[src/rtl/rot_arbiter.sv]
// rot_arbiter: arbitrates NREQ valid/ready requesters onto one 2-stage Q1.17 rotate pipeline.
// Optional build macro ROT_ARB_FIXED_PRIO_EN selects lowest-index-wins grant with no rotating pointer.
module rot_arbiter #(
    parameter int NREQ   = 4,
    parameter int DATA_W = 18,
    parameter int ID_W   = 2
) (
    input  logic                   clk,
    input  logic                   reset,
    input  logic [NREQ-1:0]        req_valid,
    output logic [NREQ-1:0]        req_ready,
    input  logic [NREQ*DATA_W-1:0] req_x,
    input  logic [NREQ*DATA_W-1:0] req_y,
    input  logic [NREQ*18-1:0]     req_sin,
    input  logic [NREQ*18-1:0]     req_cos,
    output logic                   out_valid,
    input  logic                   out_ready,
    output logic [ID_W-1:0]        out_id,
    output logic [DATA_W-1:0]      out_rx,
    output logic [DATA_W-1:0]      out_ry
);
    localparam int PW = DATA_W + 18;

    logic                     w_stall;
    logic                     w_found;
    logic                     w_xfer;
    logic [ID_W-1:0]          w_gnt_id;
    logic [NREQ-1:0]          w_ready;
    logic                     r_v1;
    logic [ID_W-1:0]          r_id1;
    logic signed [DATA_W-1:0] r_x1;
    logic signed [DATA_W-1:0] r_y1;
    logic signed [17:0]       r_sin1;
    logic signed [17:0]       r_cos1;
    logic signed [PW-1:0]     w_rx_t;
    logic signed [PW-1:0]     w_ry_t;
    logic [DATA_W-1:0]        w_rx_rnd;
    logic [DATA_W-1:0]        w_ry_rnd;
    logic                     r_out_valid;
    logic [ID_W-1:0]          r_out_id;
    logic [DATA_W-1:0]        r_out_rx;
    logic [DATA_W-1:0]        r_out_ry;

    assign w_stall = r_out_valid & ~out_ready;

`ifdef ROT_ARB_FIXED_PRIO_EN
    // Fixed priority: descending scan so the lowest valid index is the last one written.
    always_comb begin
        w_found  = 1'b0;
        w_gnt_id = '0;
        for (int k = NREQ - 1; k >= 0; k--) begin
            if (req_valid[k]) begin
                w_found  = 1'b1;
                w_gnt_id = ID_W'(k);
            end else begin
                w_gnt_id = w_gnt_id;
            end
        end
    end
`else
    logic [ID_W-1:0] r_ptr;
    logic [ID_W:0]   w_idx;

    // Round-robin: scan upward from r_ptr, wrapping at NREQ (which need not be a power of two).
    always_comb begin
        w_found  = 1'b0;
        w_gnt_id = '0;
        w_idx    = '0;
        for (int k = 0; k < NREQ; k++) begin
            w_idx = {1'b0, r_ptr} + (ID_W+1)'(k);
            if (w_idx >= (ID_W+1)'(NREQ)) begin
                w_idx = w_idx - (ID_W+1)'(NREQ);
            end else begin
                w_idx = w_idx;
            end
            if (!w_found && req_valid[w_idx[ID_W-1:0]]) begin
                w_found  = 1'b1;
                w_gnt_id = w_idx[ID_W-1:0];
            end else begin
                w_found  = w_found;
            end
        end
    end

    // Priority pointer moves just past the requester that transferred.
    always_ff @(posedge clk or posedge reset) begin
        if (reset) begin
            r_ptr <= '0;
        end else if (w_xfer) begin
            r_ptr <= (w_gnt_id == ID_W'(NREQ - 1)) ? '0 : w_gnt_id + ID_W'(1);
        end else begin
            r_ptr <= r_ptr;
        end
    end
`endif

    assign w_xfer = w_found & ~w_stall & ~reset;

    // One-hot ready towards the winner; all zero while stalled or in reset.
    always_comb begin
        w_ready = '0;
        if (w_xfer) begin
            w_ready[w_gnt_id] = 1'b1;
        end else begin
            w_ready = '0;
        end
    end

    assign req_ready = w_ready;

    // Stage 1: capture the accepted operand set.
    always_ff @(posedge clk or posedge reset) begin
        if (reset) begin
            r_v1   <= 1'b0;
            r_id1  <= '0;
            r_x1   <= '0;
            r_y1   <= '0;
            r_sin1 <= '0;
            r_cos1 <= '0;
        end else if (!w_stall) begin
            r_v1 <= w_xfer;
            if (w_xfer) begin
                r_id1  <= w_gnt_id;
                r_x1   <= req_x[w_gnt_id*DATA_W +: DATA_W];
                r_y1   <= req_y[w_gnt_id*DATA_W +: DATA_W];
                r_sin1 <= req_sin[w_gnt_id*18 +: 18];
                r_cos1 <= req_cos[w_gnt_id*18 +: 18];
            end else begin
                r_id1  <= r_id1;
                r_x1   <= r_x1;
                r_y1   <= r_y1;
                r_sin1 <= r_sin1;
                r_cos1 <= r_cos1;
            end
        end else begin
            r_v1 <= r_v1;
        end
    end

    // Full-width products; the sums may wrap above the bits kept for the result.
    always_comb begin
        w_rx_t   = (PW'(r_x1) * PW'(r_cos1)) - (PW'(r_y1) * PW'(r_sin1));
        w_ry_t   = (PW'(r_x1) * PW'(r_sin1)) + (PW'(r_y1) * PW'(r_cos1));
        w_rx_rnd = w_rx_t[17 +: DATA_W] + {{(DATA_W-1){1'b0}}, w_rx_t[16]};
        w_ry_rnd = w_ry_t[17 +: DATA_W] + {{(DATA_W-1){1'b0}}, w_ry_t[16]};
    end

    // Stage 2: output registers, frozen while the consumer stalls.
    always_ff @(posedge clk or posedge reset) begin
        if (reset) begin
            r_out_valid <= 1'b0;
            r_out_id    <= '0;
            r_out_rx    <= '0;
            r_out_ry    <= '0;
        end else if (!w_stall) begin
            r_out_valid <= r_v1;
            if (r_v1) begin
                r_out_id <= r_id1;
                r_out_rx <= w_rx_rnd;
                r_out_ry <= w_ry_rnd;
            end else begin
                r_out_id <= r_out_id;
                r_out_rx <= r_out_rx;
                r_out_ry <= r_out_ry;
            end
        end else begin
            r_out_valid <= r_out_valid;
        end
    end

    assign out_valid = r_out_valid;
    assign out_id    = r_out_id;
    assign out_rx    = r_out_rx;
    assign out_ry    = r_out_ry;

endmodule
[config.mk]
export PLATFORM = ihp-sg13g2
export DESIGN_NAME = rot_arbiter
export DESIGN_NICKNAME = d
export VERILOG_FILES = /design/src/rtl/rot_arbiter.sv
export SDC_FILE = /design/constraint.sdc
export NUM_CORES = 2
export LEC_CHECK = 0
export ABC_AREA = 1
export BUFFER_PORTS_ARGS = -buffer_cell sg13g2_buf_2
export CORE_MARGIN = 24
export CORE_UTILIZATION = 30
export DETAILED_ROUTE_END_ITERATION = 8
export PLACE_DENSITY = 0.5
export SLEW_MARGIN = 20
export SYNTH_ARGS = -nofsm -noshare
export SYNTH_HDL_FRONTEND = slang
export SYNTH_SLANG_ARGS = --single-unit
[constraint.sdc]
create_clock -name clk -period 6.9 [get_ports clk]
set_clock_uncertainty 0.1 [all_clocks]
set_input_delay 1.38 -clock clk [delete_from_list [all_inputs] [get_ports clk]]
set_output_delay 1.38 -clock clk [all_outputs]
set_load 0.01 [all_outputs]
==> impl_metrics.csv <==
group,metric,value,unit
final_layout,layout-drive-gt1-share,5.91,%
global_routing,grt_overflow,0,
outcome,status,"finished, violations left",
yosys,synth_top_area_cell,"xor2_1",
floorplanning,well_tap_count,0,
floorplanning,rows,159,
yosys,yosys_warnings,1,
drt,routed-via-count,65100,
worst_setup_path,worst_r2r_startpoint,"r_cos1[1]",
yosys,netlist_instances,10300,
yosys,synth_ff_type,"dfrbpq_1",
timing,fmax,0.163,GHz
min_path,hold_start,"r_id1[0]",
worst_setup_path,r2r_slack,0.77,ns
clocking,cts.clk_slew.worst_paths,0.02,ns
worst_setup_path,critPathMostFrequentCell,"xnor2_1",
min_path,hp-class,"flip-flop to flip-flop",
yosys,synth_cell_types,34,
yosys,ys_ff_latch,116,
timing,hold_viol,0,
worst_setup_path,slowest_stage,"buf_1",
floorplanning,die_y,653,um
worst_setup_path,slowest_delay,0.35,ns
timing,finalMaxSlewViolations,0,
timing,drv_fanout,1,
worst_setup_path,crit_path_start_kind,"flip-flop",
timing,fin_setup_tns,0,ns
drt,drt_iter0_markers,3774,
drt,first_pass_iters,7,
worst_setup_path,reg2reg_depth,43,
floorplanning,num_io_pins,338,
final_layout,num-fill-cells,25600,
yosys,avgSynthCellArea,10.6,um2
floorplanning,initial_utilization,30.2,%
worst_setup_path,critPathBufInv,3,
timing,finalSetupViolations,0,
clocking,ctsHtreeMaxLevel,5,
clocking,root_buffer,"buf_16",
drt,wirelength,331,mm
worst_setup_path,crit_start,"r_cos1[1]",
yosys,synth_top_area_share,20.1,%
floorplanning,fp.coreArea,363000,um2
final_layout,fin_area,113000,um2
drt,drtAntennaViolNets,0,
place,dpl.hpwl,294,mm
flow_run,cap_violations,0,
drt,viasPerCell,6.05,
clocking,cts_made_buffers,49,
timing,layout_min_cycle_time,6.13,ns
yosys,synth_area_leaders,"xor2_1, xnor2_1, nand2_1",
drt,drc,0,
floorplanning,die-area,427000,um2
worst_setup_path,crit_path_end_kind,"flip-flop",
floorplanning,die_w,653,um
worst_setup_path,crit_end,"out_ry[17]",
global_routing,track_usage,9.78,%
yosys,syn-num-nets,10600,
worst_setup_path,required,7.00,ns
outcome,violations,"fanout limit",
worst_setup_path,crit_path_max_fanout,8,
yosys,netlist_area,110000,um2
timing,relSlewSlack,74.8,%
place,placed_area,110000,um2
clocking,cts.sinks,116,
final_layout,diodes,0,
clocking,clock_path_buffers,3,
global_routing,grt_max_degree,17,
worst_setup_path,arrival,6.23,ns
yosys,ys_seq_area_share,5.17,%
drt,wire_per_inst,30.8,um
clocking,cts_tree,"built",
timing,tightest_slew,0.631,ns
global_routing,grt_pass1_vias,62600,
worst_setup_path,cp.depth,43,
place,routabilityCongestion,0.580,
final_layout,syn2layout_area_growth,2.58,%
place,port_buffers,337,
timing,min_period_over_period,88.8,%
worst_setup_path,critPathKind,"flip-flop to flip-flop",
worst_setup_path,path_delay_family,"XOR/XNOR gates",
clocking,clk_latency,0.34,ns
final_layout,fin_nets,11000,
worst_setup_path,r2r-end,"out_ry[17]",
global_routing,grt_pass1_wl,473,mm
global_routing,antenna_found_initial,7,
-- layout make-up --
class | count | area [um2] | area share, %
repair buffers | 880 | 7200 | 6.39
flip-flops and latches | 116 | 5690 | 5.05
clock inverters | 12 | 65.3 | 0.0580
inverters | 868 | 4760 | 4.22
multi-input cells | 8837 | 92800 | 82.3
clock buffers | 49 | 2220 | 1.97
-- worst min-delay path by stage --
stage	cells after the start	slack (ns)	end
floorplan	2	0.17	out_id[0]
global route	2	0.20	out_id[1]
finish	2	0.19	r_id1[0]
CTS	2	0.14	out_id[1]
detailed placement	2	0.19	r_id1[0]
global placement	2	0.18	out_id[0]
-- stage by stage --
step	hold slack [ns]	std cells	util [%]	setup slack (ns)
finish	0.193	10800	31.0	0.772
floorplan	0.169	10300	-	1.67
CTS	0.144	10800	31.0	0.608
detailed placement	0.191	10700	30.4	0.633
global placement	0.184	10700	30.4	0.661
global route	0.205	10800	31.0	-0.00211
-- cells in the final DEF (no fill, tap or decap), drive strengths merged --
cell and n:
a221oi 59, and2 481, buf 929, a22oi 142, nand3b 12, nor2b 314
nand2b 253, nor4 1, a21oi 790, or2 39, dfrbpq 116, xnor2 1254
xor2 1523, nand2 2154, nor2 804, nor3 36, inv 880, o21ai 297
a21o 431, nand3 230, nand4 17
-- worst min-delay path, stage by stage, from the launching register on --
cell	delay, ns
dfrbpq_1	0.16
inv_1	0.04
a21oi_1	0.05
-- sequential cells by signal, summed over array words and instances, names as in the netlist --
| signal | cells |
|---|---|
| out_rx | 18 |
| out_ry | 18 |
| r_cos1 | 18 |
| r_sin1 | 18 |
| r_x1 | 18 |
| r_y1 | 18 |
| out_id | 2 |
| r_id1 | 2 |
| r_ptr | 2 |
| out_valid | 1 |
| r_v1 | 1 |
-- kinds of logic (layout without fill, tap and decap cells) --
kind of cell           after synthesis  after routing  share of synthesized area [%]
AO/OA/AOI/OAI                     1719           1719                           16.2
XOR/XNOR                          2777           2777                           36.7
buffers and inverters             1382           1809                           10.4
flip-flops                         116            116                           5.17
AND/OR/NAND/NOR                   4341           4341                           31.5
-- synthesized netlist by cell type (all sizes together), types with 230 or more instances --
master,instances
and2,481
nor2,804
a21oi,790
buf,514
nor2b,314
xor2,1523
nand2,2154
nand3,230
a21o,431
inv,868
nand2b,253
xnor2,1254
o21ai,297
-- per-layer routing --
layer	routed length [um]	track usage (%)	vias to the layer above
Metal4	23500	0.938	34
Metal5	190	0	-
Metal2	170000	24.1	30000
Metal1	-	-	33000
Metal3	138000	15.0	2105
-- repair_timing --
action,4_1_cts,5_1_grt
gates resized for setup,0,11
setup buffers,0,2
hold endpoints to repair,0,0
setup endpoints to repair,0,5
hold buffers,0,0
Power is left out: the tool's default activity adds up to more than one toggle a clock period on the data nets, which glitch-free logic cannot reach.
